===== src/rtl/popcount_nn_pkg.sv =====
// Shared definitions for the popcount-driven ternary neuron accumulators:
// default widths, controller state encoding and the saturating add.
package popcount_nn_pkg;

  localparam int CNT_W_DFLT     = 5;
  localparam int ACC_W_DFLT     = 10;
  localparam int MAX_BEATS_DFLT = 16;
  localparam int BEAT_W_DFLT    = 5;

  typedef enum logic {
    ST_ACC = 1'b0,
    ST_OUT = 1'b1
  } state_e;

  // Adds delta to acc and clamps to the signed range of an acc_w-bit word.
  // Done in 32-bit int so the intermediate can never wrap for acc_w < 31.
  function automatic int sat_add(input int acc, input int delta, input int acc_w);
    int hi;
    int lo;
    int s;
    hi = (1 << (acc_w - 1)) - 1;
    lo = -(1 << (acc_w - 1));
    s  = acc + delta;
    if (s > hi) begin
      sat_add = hi;
    end else if (s < lo) begin
      sat_add = lo;
    end else begin
      sat_add = s;
    end
  endfunction

endpackage


===== src/rtl/popcount_sat_add.sv =====
// Combinational step of the neuron: signed (pos - neg) popcount difference
// added to the running sum with saturation to the accumulator width.
module popcount_sat_add
  import popcount_nn_pkg::*;
#(
  parameter int CNT_W = CNT_W_DFLT,
  parameter int ACC_W = ACC_W_DFLT
) (
  input  logic        [CNT_W-1:0] pos_count_i,
  input  logic        [CNT_W-1:0] neg_count_i,
  input  logic signed [ACC_W-1:0] acc_i,
  output logic signed [ACC_W-1:0] acc_next_o
);

  logic signed [CNT_W:0] delta;

  // Both counts are unsigned, so one extra bit holds the full signed difference.
  always_comb begin
    delta      = $signed({1'b0, pos_count_i}) - $signed({1'b0, neg_count_i});
    acc_next_o = ACC_W'(sat_add(int'(acc_i), int'(delta), ACC_W));
  end

endmodule


===== src/rtl/popcount_neuron_acc.sv =====
// Multi-beat ternary neuron accumulator with threshold activation and a
// valid/ready result port. One bubble per neuron: no beat is accepted while
// a result is being presented.
//
//   state  | meaning
//   -------+-----------------------------------------------------------
//   ST_ACC | accepting beats, summing pos-neg with saturation
//   ST_OUT | result held on out_* until out_ready
module popcount_neuron_acc
  import popcount_nn_pkg::*;
#(
  parameter int CNT_W     = CNT_W_DFLT,
  parameter int ACC_W     = ACC_W_DFLT,
  parameter int MAX_BEATS = MAX_BEATS_DFLT,
  parameter int BEAT_W    = BEAT_W_DFLT
) (
  input  logic             clk,
  input  logic             rst,
  input  logic             in_valid,
  output logic             in_ready,
  input  logic             in_last,
  input  logic [CNT_W-1:0] pos_count,
  input  logic [CNT_W-1:0] neg_count,
  input  logic [ACC_W-1:0] threshold,
  output logic             out_valid,
  input  logic             out_ready,
  output logic             out_act,
  output logic [ACC_W-1:0] out_sum,
  output logic             out_overrun
);

  state_e                  state_q;
  logic signed [ACC_W-1:0] acc_q;
  logic signed [ACC_W-1:0] acc_d;
  logic        [BEAT_W-1:0] beat_q;
  logic        [BEAT_W:0]   beat_inc;
  logic                     final_beat;
  logic        [ACC_W-1:0] out_sum_q;
  logic                    out_act_q;
  logic                    out_ovr_q;

  popcount_sat_add #(
    .CNT_W (CNT_W),
    .ACC_W (ACC_W)
  ) u_sat_add (
    .pos_count_i (pos_count),
    .neg_count_i (neg_count),
    .acc_i       (acc_q),
    .acc_next_o  (acc_d)
  );

  // A beat ends the neuron on in_last or when it would be the MAX_BEATS-th.
  always_comb begin
    beat_inc   = {1'b0, beat_q} + (BEAT_W + 1)'(1);
    final_beat = in_last || (beat_inc == (BEAT_W + 1)'(MAX_BEATS));
  end

  // Controller, beat counter, accumulator and registered result.
  always_ff @(posedge clk or posedge rst) begin
    if (rst) begin
      state_q   <= ST_ACC;
      acc_q     <= '0;
      beat_q    <= '0;
      out_sum_q <= '0;
      out_act_q <= 1'b0;
      out_ovr_q <= 1'b0;
    end else begin
      case (state_q)
        ST_ACC: begin
          if (in_valid) begin
            if (final_beat) begin
              out_sum_q <= acc_d;
              out_act_q <= (acc_d >= $signed(threshold));
              out_ovr_q <= ~in_last;
              acc_q     <= '0;
              beat_q    <= '0;
              state_q   <= ST_OUT;
            end else begin
              acc_q  <= acc_d;
              beat_q <= beat_inc[BEAT_W-1:0];
            end
          end
        end
        ST_OUT: begin
          if (out_ready) begin
            state_q <= ST_ACC;
          end
        end
        default: state_q <= ST_ACC;
      endcase
    end
  end

  // Handshake flags follow the state register directly.
  always_comb begin
    in_ready    = (state_q == ST_ACC);
    out_valid   = (state_q == ST_OUT);
    out_sum     = out_sum_q;
    out_act     = out_act_q;
    out_overrun = out_ovr_q;
  end

endmodule


===== config.mk =====
export PLATFORM = ihp-sg13g2
export DESIGN_NAME = popcount_neuron_acc
export DESIGN_NICKNAME = d
export VERILOG_FILES = /design/src/rtl/popcount_nn_pkg.sv /design/src/rtl/popcount_sat_add.sv /design/src/rtl/popcount_neuron_acc.sv
export SDC_FILE = /design/constraint.sdc
export NUM_CORES = 1
export LEC_CHECK = 0
export BUFFER_PORTS_ARGS = -buffer_cell sg13g2_buf_2
export CORE_MARGIN = 20
export CORE_UTILIZATION = 50
export CTS_CLUSTER_DIAMETER = 80
export DETAILED_ROUTE_END_ITERATION = 12
export HOLD_SLACK_MARGIN = 0.03
export PLACE_DENSITY_LB_ADDON = 0.2
export SLEW_MARGIN = 20
export SYNTH_ARGS = -nofsm -noshare
export SYNTH_HDL_FRONTEND = slang
export SYNTH_SLANG_ARGS = --single-unit

===== constraint.sdc =====
create_clock -name clk -period 4.9 [get_ports clk]
set_input_delay 0.245 -clock clk [delete_from_list [all_inputs] [get_ports clk]]
set_output_delay 0.245 -clock clk [all_outputs]
set_load 0.02 [all_outputs]

# Yosys cells after proc, flatten, opt, wreduce, memory -nomap -nowiden
# Cells that the tools add are included.
[classes]
reduce_logical = 3
bitwise_logic = 2
addsub = 3
n_mux = 8
magnitude_cmp = 3
n_eq_ne = 1
[ops]
columns = ["op", "n"]
rows = [
  ["two-way mux 10 bit", 3],
  ["adder 10 x 6 -> 11 bit", 1],
  ["greater-than comparator 11 x 10 -> 1 bit, second input constant", 1],
  ["< comparator 11 x 10 -> 1 bit, second input constant", 1],
  [">= comparator 10 bit", 1],
  ["adder 5 x 1 -> 6 bit, second input constant", 1],
  ["== test 6 x 5 -> 1 bit, second input constant", 1],
  ["subtractor 5 x 5 -> 6 bit", 1],
  ["two-way mux 5 bit", 1],
  ["two-way mux 1 bit", 3],
  ["AND reduction 3 bit", 1],
  ["inverter 1 bit", 2],
  ["case mux 1 bit (2 select lines)", 1],
  ["AND reduction 2 bit", 1],
  ["logical OR 1 bit", 1],
]
[totals]
wordCells = 26
register_bits = 28

# Longest topological paths before layout
# Gate-level depths: netlist of run 1.
[depth]
word_depth = 6
mapped_depth = 15

# Modules after synthesis
# A second synthesis of run 1 with hierarchy kept.
[hier_totals]
hier_cells = 257
hier_area_um2 = 3682.7
[by_module_without_submodules]
columns = ["mod", "cells_per_inst", "seq_area_each_um2", "n_inst", "area_per_inst_um2"]
rows = [
  ["popcount_neuron_acc", 128, 1371.7, 1, 2343.8],
  ["popcount_sat_add", 129, 0.0, 1, 1338.9],
]

# Least setup slack after synthesis of run 1
# No wires, ideal clock.
[synth_timing]
path_type = "input-to-reg"
startpoint = "input pos_count[0]"
endpoint = "register out_act_q, in the netlist out_act"
setup_ps = 124
path_buffers = 1
slack_ps = 2682
required_ps = 4776
arrival_time_ps = 2094
stages = 13
path_cell_list = "nand2b_2 -> a221oi_1 -> or3_1 -> nand3_1 -> and3_1 -> buf_4 -> o21ai_1 -> o21ai_1 -> a221oi_1 -> and4_2 -> nor2_1 -> a221oi_1 -> o21ai_1"
[synth_between]
elab_chain_len = 6
[synth_lines]
columns = ["item", "line", "text"]
rows = [
  ["start: declaration", "popcount_neuron_acc.sv:22", "input logic [CNT_W-1:0] pos_count,"],
  ["subtractor 5 x 5 -> 6 bit *", "popcount_sat_add.sv:19", "delta = $signed({1'b0, pos_count_i}) - $signed({1'b0, neg_count_i});"],
  ["adder 10 x 6 -> 11 bit *", "popcount_nn_pkg.sv:23", "s = acc + delta;"],
  ["< comparator 11 x 10 -> 1 bit", "popcount_nn_pkg.sv:26", "end else if (s < lo) begin"],
  ["two-way mux 10 bit", "popcount_nn_pkg.sv:26", ""],
  ["two-way mux 10 bit *", "popcount_nn_pkg.sv:24", "if (s > hi) begin"],
  [">= comparator 10 bit *", "popcount_neuron_acc.sv:73", "out_act_q <= (acc_d >= $signed(threshold));"],
  ["end signal: assignment", "popcount_neuron_acc.sv:73", ""],
  ["end: declaration", "popcount_neuron_acc.sv:39", "logic out_act_q;"],
]
# Mark *: on every way between the ends. The rest lies on a longest branch, timed or not.
# A chain may end at the register's enable or synchronous reset.

# Final worst setup path of run 1
# Ends and elaborated chain as after synthesis.

==> run_results.csv, run 1 <==
group,metric,value,unit
run_status,status,"completed",
finish,post_route_cells_drive_above_1_share,13.3,%
worst_setup_path,worstPathRequired,4.97,ns
grt,first_pass_grt_wire_length,13.4,mm
finish,register_area,0.00137,mm^2
worst_setup_path,worstPathArrival,2.62,ns
cts,tritoncts.num_buffers,5,
synth,yosysUniqueCellTypes,30,
grt,global_route.overflow_total,0,
min_path,min_delay_path_depth,2,
finish,multiInputGateArea,0.00251,mm^2
worst_setup_path,timing.rr.start,"acc_q[0]",
synth,yosys-top-cells-count,"sg13g2_o21ai_1 (51), sg13g2_nand2_1 (43), sg13g2_dfrbpq_1 (28)",
min_path,hold-path-endpoint,"out_valid",
die,floorplan.die.width,130,um
synth,synth-seq-area-share,33.6,%
worst_setup_path,start_kind,"primary input",
drt,1st_pass_router_iterations,4,
flow_run,max-cap-violations,0,
cts,clk_root_buffer_cell,"sg13g2_buf_4",
synth,syn-instance-count,318,
finish,final_cell_count_no_fill,362,
drt,ant_nets,0,
die,core_area,0.00780,mm^2
worst_setup_path,max_stage_delay,0.38,ns
cts,cts_tree,"built",
worst_setup_path,slowest_stage,"sg13g2_o21ai_1",
die,die_h,130,um
synth,yosys_most_used_dff,"sg13g2_dfrbpq_1",
finish,fin_nets,389,
finish,areaGrowthSynthToFinish,10.2,%
die,rows,23,
worst_setup_path,worstRegToRegCells,13,
placed_design,port_buffers,38,
power,power.density,223,mW/mm^2
drt,drt-total-wl,8.02,mm
timing,timing.setup.tns,0,ns
cts,ctsResizeCount,0,
grt,grt_pass1_vias,2320,
synth,netlist_area,0.00408,mm^2
timing,max_freq,392,MHz
timing,rsz0062_at_grt,"no",
timing,skew,0.00309,ns
drt,drtIter0Drc,140,
power,peakVddDrop,1650,uV
synth,synthesis.yosys.warnings,1,
worst_setup_path,crit-reg2reg-capture,"out_act",
timing,max_slew.worst_pin.slew,0.423,ns
worst_setup_path,timing.critical_path.cells,"buf_2, nand2b_2, a221oi_1, or3_1, nand3_1, and3_1, o21ai_1, nor2_2, a22oi_1, a221oi_1, o21ai_1, a21o_1, nand4_1, o21ai_1",
min_path,worstHoldPathType,"in -> reg",
drt,remaining_drc_errors,0,
cts,clk_pin_slew_worst_setup_hold_paths,0.05,ns
die,floorplan.tapcells,0,
finish,final_util,57.6,%
timing,max_slew_margin,83.1,%
drt,num_vias,2313,
timing,setup_viol,0,
worst_setup_path,timing.critical_path.mode_cell,"sg13g2_o21ai_1",
worst_setup_path,timing_worst_setup_path_type,"in -> reg",
power,power.static_leakage,225,nW
drt,vias_per_cell,6.39,
cts,clock_tree.htree_level_count,2,
placed_design,numPlacedInstances,357,
cts,clock_path_buffers,2,
placed_design,detailedPlacementHpwl,6.51,mm
die,dieArea,0.0170,mm^2
timing,min_period_over_period,52.0,%
die,ioPinCount,39,
worst_setup_path,worstSetupEndpointType,"flop",
grt,grt_start_max_net_pins,9,
synth,synthDominantAreaCellType,"sg13g2_dfrbpq_1",
synth,synth_most_common_cell,"sg13g2_o21ai_1",
synth,syn-mean-instance-area,12.8,um^2
min_path,hold_start,"out_ready",
timing,report.final.slew_viol_count,0,
cts,worst_skew_pair.late_latency,0.20,ns
finish,layout.filler_cells,445,
power,totalPowerFinal,0.00100,W
synth,number_of_nets_produced_by_synthesis,343,
timing,period_needed,2.55,ns
placed_design,gp_congestion,0.511,
cts,cts_setup_buffers,0,
die,initial_core_utilization,52.3,%
synth,area_fraction_of_the_dominant_cell_type_after_synthesis,33.6,%
cts,postCtsHoldBufs,0,
cts,cts.sink_count,28,
worst_setup_path,timing.critical_path.fanout_max,8,
worst_setup_path,ff2ff_setup_slack,2.58,ns
finish,n_antenna_cell,0,
grt,grt.total_usage,6.65,%
timing,drv_fanout,0,
synth,synth_area_leaders,"sg13g2_dfrbpq_1 (34%), sg13g2_o21ai_1 (11%), sg13g2_nand2_1 (7.7%), sg13g2_a21oi_1 (5.8%), sg13g2_a221oi_1 (3.9%)",
grt,antenna_found_initial,0,
drt,route.detailed.wl_per_inst,22.1,um
synth,yosys_register_bits,28,
timing,finalHoldViolCount,0,
power by group:
group | total (W) | switching, W | internal [W]
Sequential | 0.000470 | 0.0000487 | 0.000421
Combinational | 0.000451 | 0.000273 | 0.000178
Clock | 0.0000836 | 0.0000457 | 0.0000377
Total | 0.00100 | 0.000367 | 0.000636
how the worst max path moves through the flow:
stage	end	from	depth (start not counted)
after floorplan	out_act	pos_count[0]	13
after global placement	out_act	pos_count[0]	14
after detailed placement	out_act	pos_count[0]	14
after CTS	out_act	pos_count[0]	14
after global routing	out_act	pos_count[0]	14
final	out_act	pos_count[0]	14
worst max-delay path, delay by kind of cell:
kind / cells / cell delay (ns)
buf+inv: 1 / 0.07
simple gates: 6 / 0.95
compound gates: 7 / 1.36
logic make-up (layout without fill, tap and decap cells):
family | count (synthesis) | in the layout | share of synthesized area [%]
buf+inv | 32 | 76 | 4.94
mux | 3 | 3 | 1.33
simple gates | 139 | 139 | 30.3
flops | 28 | 28 | 33.6
compound gates | 104 | 104 | 25.6
xor+xnor | 12 | 12 | 4.27
state kept, by name, indices dropped and copies added, names as in the netlist:
signal,cells
acc_q,10
out_sum,10
beat_q,5
out_act,1
out_overrun,1
out_valid,1
stage by stage:
step	instance area [um^2]	setup WS [ns]	hold slack [ns]
4_1_cts	4500	2.39	0.171
3_5_place_dp	4420	2.17	0.278
3_3_place_gp	4420	2.25	0.268
5_1_grt	4500	2.15	0.174
2_1_floorplan	4080	2.68	0.254
6_report	4500	2.35	0.179
metal layers:
layer | wire, um | track usage, % | share of wire (%)
Metal3 | 3290 | 9.69 | 41
Metal2 | 4530 | 18.0 | 57
Metal5 | 0 | 0 | 0
Metal4 | 194 | 0 | 2.4
area by class of cell:
class	count	area share [%]
multi-input cells	258	55.7
flip-flops and latches	28	30.5
repair buffers	50	9.60
inverters	21	2.54
clock buffers	5	1.61
layout by cell type (no fill, tap or decap):
master,instances
sg13g2_a21o_1,6
sg13g2_a21oi_1,26
sg13g2_a221oi_1,11
sg13g2_a22oi_1,10
sg13g2_and2_1,9
sg13g2_and3_1,6
sg13g2_and4_1,2
sg13g2_and4_2,1
sg13g2_buf_1,12
sg13g2_buf_2,38
sg13g2_buf_4,5
sg13g2_dfrbpq_1,28
sg13g2_inv_1,21
sg13g2_mux2_1,3
sg13g2_nand2_1,43
sg13g2_nand2b_1,10
sg13g2_nand2b_2,2
sg13g2_nand3_1,10
sg13g2_nand3b_1,2
sg13g2_nand4_1,2
sg13g2_nor2_1,20
sg13g2_nor2_2,2
sg13g2_nor2b_1,10
sg13g2_nor3_1,8
sg13g2_nor4_1,1
sg13g2_o21ai_1,51
sg13g2_or2_1,6
sg13g2_or3_1,4
sg13g2_or4_1,1
sg13g2_xnor2_1,8
sg13g2_xor2_1,4
Power figures use the tool's default switching activity.
==> inputs of run 2 (changes only) <==
==> constraint.sdc (replaced) <==
create_clock -name clk -period 2.07 [get_ports clk]
set_input_delay 0.1035 -clock clk [delete_from_list [all_inputs] [get_ports clk]]
set_output_delay 0.1035 -clock clk [all_outputs]
set_load 0.02 [all_outputs]
==> run 2 against run 1 <==
Net effect: clock power rose by 140%; register-to-register slack got worse by 2.5 ns; worst hold slack lost 0.088 ns.
==> run_results.csv, run 2 (synthesis results as in run 1) <==
group,metric,value,unit
run_status,status,"completed",
worst_setup_path,start_kind,"flop",
cts,tritoncts.num_buffers,5,
worst_setup_path,critical_path.endpoint,"out_act",
worst_setup_path,timing.rr.start,"acc_q[1]",
timing,min_period_over_period,97.8,%
grt,first_pass_grt_wire_length,13.6,mm
drt,1st_pass_router_iterations,4,
placed_design,gp_congestion,0.503,
timing,report.final.slew_viol_count,0,
finish,most_common_library_cell_in_the_layout_ignoring_fill_and_taps,"sg13g2_o21ai_1",
finish,commonest_cells_after_routing_fill_and_taps_aside,"sg13g2_o21ai_1 (51), sg13g2_buf_1 (47), sg13g2_buf_2 (45)",
worst_setup_path,worstPathRequired,2.15,ns
timing,max_slew_margin,89.6,%
placed_design,port_buffers,38,
power,power.static_leakage,201,nW
timing,period_needed,2.03,ns
timing,max_slew.worst_pin.slew,0.261,ns
cts,cts_tree,"built",
finish,final_util,62.8,%
power,peakVddDrop,4360,uV
grt,antenna_found_initial,0,
power,power.density,529,mW/mm^2
cts,worst_skew_pair.late_latency,0.19,ns
drt,drtIter0Drc,179,
worst_setup_path,timing_worst_setup_path_type,"reg -> reg",
die,die_h,130,um
drt,drt-total-wl,8.51,mm
worst_setup_path,worstRegToRegCells,14,
finish,post_route_cells_drive_above_1_share,16.0,%
grt,grt_pass1_vias,2339,
drt,ant_nets,0,
worst_setup_path,ff2ff_setup_slack,0.04,ns
worst_setup_path,worstSetupEndpointType,"flop",
timing,skew,0.00403,ns
drt,num_vias,2464,
cts,clock_tree.htree_level_count,2,
worst_setup_path,timing.critical_path.from,"acc_q[1]",
drt,metal4RoutedLength,347,um
placed_design,detailedPlacementHpwl,6.93,mm
flow_run,max-cap-violations,0,
cts,clk_root_buffer_cell,"sg13g2_buf_4",
cts,cts.sink_count,28,
placed_design,placed_area,0.00470,mm^2
die,floorplan.die.width,130,um
timing,timing.setup.tns,0,ns
drt,detailroute.wirelength.metal3,3.44,mm
die,core_area,0.00780,mm^2
timing,finalHoldViolCount,0,
finish,areaGrowthSynthToFinish,20.2,%
min_path,worstHoldPathType,"in -> reg",
die,floorplan.tapcells,0,
finish,summed_area_of_non_filler_cells_in_the_final_layout,0.00490,mm^2
drt,vias_per_cell,6.05,
worst_setup_path,crit-reg2reg-capture,"out_act",
grt,global_route.overflow_total,0,
finish,n_antenna_cell,0,
grt,grt_start_max_net_pins,9,
drt,remaining_drc_errors,0,
timing,final.hold.worst_slack,0.0909,ns
drt,route.layer.metal2.wl,4.72,mm
worst_setup_path,worstPathArrival,2.10,ns
die,initial_core_utilization,52.3,%
die,dieArea,0.0170,mm^2
grt,grt.total_usage,6.75,%
finish,fin_nets,434,
timing,rsz0062_at_grt,"yes",
cts,clock_path_buffers,2,
timing,setup_viol,0,
timing,max_freq,494,MHz
cts,clk_pin_slew_worst_setup_hold_paths,0.05,ns
die,ioPinCount,39,
worst_setup_path,timing.critical_path.fanout_max,4,
timing,drv_fanout,0,
drt,route.detailed.wl_per_inst,20.9,um
die,rows,23,
[run 2: changes by cell type in the layout (fill, tap and decap cells not counted), moves of 2 or more]
cell | previous run | this run
sg13g2_buf_1 | 12 | 47
sg13g2_buf_2 | 38 | 45
sg13g2_a21oi_1 | 26 | 24
sg13g2_a21oi_2 | 0 | 2
sg13g2_buf_8 | 0 | 2
sg13g2_dfrbpq_1 | 28 | 26
sg13g2_dfrbpq_2 | 0 | 2
sg13g2_nand2_1 | 43 | 41
sg13g2_nand2_2 | 0 | 2
[run 2: area by class of cell]
type | count | area [um^2]
Clock buffer | 5 | 72.6
Multi-Input combinational cell | 258 | 2530
Timing Repair Buffer | 95 | 813
Fill cell | 445 | 2900
Sequential cell | 28 | 1380
Inverter | 21 | 114
[run 2: worst min path at each step]
stage          startpoint          end  slack [ns]  cells past startpoint
2_1_floorplan   out_ready    out_valid        0.18                      1
5_1_grt           in_last  out_overrun        0.08                      2
3_5_place_dp    out_ready    out_valid        0.24                      2
4_1_cts         out_ready    out_valid        0.04                      2
6_report          in_last  out_overrun        0.09                      2
3_3_place_gp    out_ready    out_valid        0.24                      2
[run 2: critical path, stage by stage, from the launching register on]
cell and delay (ns):
sg13g2_dfrbpq_2 0.21, sg13g2_and2_1 0.08, sg13g2_o21ai_1 0.04, sg13g2_and4_1 0.20
sg13g2_a21o_1 0.14, sg13g2_nand3_1 0.12, sg13g2_a22oi_1 0.16, sg13g2_buf_1 0.11
sg13g2_mux2_1 0.16, sg13g2_a221oi_1 0.25, sg13g2_and2_2 0.19, sg13g2_a21oi_2 0.06
sg13g2_or2_1 0.11, sg13g2_nand4_1 0.04, sg13g2_o21ai_1 0.04
[run 2: per-layer routing]
metal | up-vias | GRT usage [%] | share of wire [%]
Metal2 | 1087 | 18.2 | 56
Metal3 | 59 | 9.87 | 40
Metal1 | 1318 | - | -
Metal4 | 0 | 0 | 4.1
Metal5 | - | 0 | 0
[run 2: metrics by stage]
step,total power [W],setup slack [ns],std cells
6_report,0.00259,0.0448,407
3_3_place_gp,0.00230,0.00772,390
4_1_cts,0.00253,0.0520,395
2_1_floorplan,0.00189,0.0000744,318
5_1_grt,0.00278,-0.0697,407
3_5_place_dp,0.00233,-0.0513,390
[run 2: what timing repair did]
item / 4_1_cts / 5_1_grt
hold endpoints to repair: 0 / 1
resized for setup: 0 / 9
setup buffers: 0 / 11
setup endpoints to repair: 0 / 1
hold buffers: 0 / 1
[run 2: report_power, final]
part	switching [W]	total (W)	internal (W)
Clock	0.000107	0.000197	0.0000894
Combinational	0.000730	0.00130	0.000571
Sequential	0.0000952	0.00109	0.000999
==> inputs of run 3 (changes only) <==
--- a/config.mk
+++ b/config.mk
@@ -7,11 +7,12 @@
 export LEC_CHECK = 0
 export BUFFER_PORTS_ARGS = -buffer_cell sg13g2_buf_2
 export CORE_MARGIN = 20
-export CORE_UTILIZATION = 50
+export CORE_UTILIZATION = 53
 export CTS_CLUSTER_DIAMETER = 80
 export DETAILED_ROUTE_END_ITERATION = 12
 export HOLD_SLACK_MARGIN = 0.03
 export PLACE_DENSITY_LB_ADDON = 0.2
+export SKIP_LAST_GASP = 1
 export SLEW_MARGIN = 20
 export SYNTH_ARGS = -nofsm -noshare
 export SYNTH_HDL_FRONTEND = slang
==> run 3 against run 2 <==
Net effect: register-to-register slack gained 0.06 ns; sequential power is essentially flat; die area decreased by 3.9%; final cell count increased by 2.2%; sequential share of layout area down 0.17 points; clock power about the same; maximum frequency up 2.4%; first-iteration DRC count grew 11%; routed wire length up 4.1%; worst hold slack worse by 0.040 ns; critical path depth up 4; largest cell class unchanged; highest routed layer unchanged.
==> run_results.csv, run 3 (synthesis results as in run 1) <==
group,metric,value,unit
run_status,status,"completed",
power,power_report.internal_total,0.00166,W
timing,skew,0.00811,ns
timing,drv_fanout,0,
min_path,worstHoldPathType,"in -> reg",
worst_setup_path,timing_worst_setup_path_type,"in -> reg",
timing,report.final.slew_viol_count,0,
cts,clk_root_buffer_cell,"sg13g2_buf_4",
drt,drt-total-wl,8.85,mm
drt,1st_pass_router_iterations,4,
cts,postCtsHoldBufs,0,
grt,first_pass_grt_wire_length,14.3,mm
worst_setup_path,worstRegToRegCells,16,
timing,min_period_over_period,95.5,%
timing,rsz0062_at_grt,"yes",
drt,route.detailed.wl_per_inst,21.3,um
die,die_h,128,um
power,peakVddDrop,4500,uV
drt,detailroute.wirelength.metal3,3.55,mm
cts,clock_tree.htree_level_count,2,
timing,finalHoldViolCount,0,
worst_setup_path,worstPathArrival,2.05,ns
grt,antenna_found_initial,0,
die,floorplan.tapcells,0,
timing,setup_viol,0,
die,initial_core_utilization,56.1,%
die,dieArea,0.0163,mm^2
die,ioPinCount,39,
cts,worst_skew_pair.late_latency,0.20,ns
power,power.density,530,mW/mm^2
drt,metal4RoutedLength,365,um
power,power.static_leakage,170,nW
power,totalPowerFinal,0.00261,W
finish,areaGrowthSynthToFinish,21.0,%
worst_setup_path,slowest_stage,"sg13g2_o21ai_1",
drt,num_vias,2562,
grt,grt_start_max_net_pins,9,
timing,max_slew.worst_pin.slew,0.280,ns
worst_setup_path,worstPathRequired,2.14,ns
finish,layout.filler_cells,386,
grt,grt_pass1_vias,2454,
timing,period_needed,1.98,ns
placed_design,port_buffers,38,
die,rows,22,
placed_design,gp_congestion,0.502,
power,clkPwrFrac,7.5,%
cts,tritoncts.num_buffers,5,
drt,remaining_drc_errors,0,
cts,cts_tree,"built",
timing,max_freq,506,MHz
power,pwr-share-seq,41.9,%
drt,drtIter0Drc,199,
finish,fin_nets,443,
finish,most_common_library_cell_in_the_layout_ignoring_fill_and_taps,"sg13g2_buf_1",
worst_setup_path,cp_num_buf_inv,5,
die,floorplan.die.width,128,um
min_path,hold_start,"out_ready",
power,power_switching_share,36.5,%
die,core_area,0.00726,mm^2
placed_design,detailedPlacementHpwl,7.08,mm
cts,clock_path_buffers,2,
worst_setup_path,ff2ff_setup_slack,0.10,ns
worst_setup_path,max_stage_delay,0.16,ns
worst_setup_path,timing.rr.start,"acc_q[0]",
finish,post_route_cells_drive_above_1_share,15.6,%
grt,global_route.overflow_total,0,
cts,cts.sink_count,28,
worst_setup_path,timing.critical_path.cells,"buf_2, nand2b_1, a221oi_1, buf_2, nor3_1, o21ai_1, buf_1, buf_1, and3_1, nand2_1, a21oi_1, a221oi_1, buf_2, or2_1, o21ai_1, a21o_1, nand4_1, o21ai_1",
drt,ant_nets,0,
min_path,hold-path-endpoint,"out_valid",
min_path,min_delay_path_depth,2,
worst_setup_path,start_kind,"primary input",
finish,n_antenna_cell,0,
timing,final.hold.worst_slack,0.0510,ns
power,total_switching_power,0.000953,W
drt,route.layer.metal2.wl,4.94,mm
worst_setup_path,worst_path_dominant_cell_family,"compound AO/OA/AOI/OAI gates",
drt,vias_per_cell,6.16,
power,power_frac_comb,50.6,%
flow_run,max-cap-violations,0,
worst_setup_path,timing.critical_path.fanout_max,6,
worst_setup_path,worstSetupEndpointType,"flop",
cts,clk_pin_slew_worst_setup_hold_paths,0.05,ns
worst_setup_path,crit-reg2reg-capture,"out_act",
timing,max_slew_margin,88.8,%
finish,final_util,67.9,%
grt,grt.total_usage,7.48,%
finish,commonest_cells_after_routing_fill_and_taps_aside,"sg13g2_buf_1 (55), sg13g2_o21ai_1 (51), sg13g2_buf_2 (49)",
run 3: final cells by class:
class	instances	area [um^2]	area share, %
inverters	21	114	2.32
repair buffers	104	844	17.1
flip-flops and latches	28	1380	27.9
clock buffers	5	72.6	1.47
multi-input cells	258	2530	51.2
run 3: what timing repair did:
| item | CTS | global route |
|---|---|---|
| cloned | 0 | 0 |
| endpoints found under the setup margin | 1 | 1 |
| resized for setup | 0 | 8 |
| setup buffers | 2 | 11 |
| pin swaps | 1 | 13 |
run 3: routing by layer:
layer	part of all wire, %	vias to the layer above	GRT usage [%]
Metal3	40	78	11.1
Metal1	-	1338	-
Metal4	4.1	0	0
Metal2	56	1146	19.9
Metal5	0	-	0
run 3: power groups by stage:
| stage | registers [W] | logic, W | clock network (W) |
|---|---|---|---|
| 2_1_floorplan | 0.00114 | 0.000757 | 0 |
| 5_1_grt | 0.00111 | 0.00146 | 0.000217 |
| 4_1_cts | 0.00109 | 0.00123 | 0.000201 |
| 3_5_place_dp | 0.00110 | 0.00121 | 0 |
| 3_3_place_gp | 0.00110 | 0.00119 | 0 |
| 6_report | 0.00110 | 0.00132 | 0.000197 |
run 3: stage by stage:
step	instances	worst slack [ns]	cell area, um^2	TNS [ns]
after detailed placement	398	-0.131	4730	-0.131
after global placement	398	-0.0220	4730	-0.0220
after floorplan	318	0.0000744	4080	0
after CTS	405	0.0415	4820	0
after global routing	416	-0.0952	4930	-0.0952
final	416	0.0924	4930	0
run 3: how the worst max path moves through the flow:
stage,start,slack (ns),cells past startpoint,endpoint
after floorplan,pos_count[0],0.00007,13,out_act
after global placement,pos_count[1],-0.02,16,out_act
after detailed placement,neg_count[1],-0.13,14,out_act
after CTS,acc_q[1],0.04,15,out_act
after global routing,pos_count[1],-0.1,17,out_act
final,pos_count[1],0.09,18,out_act
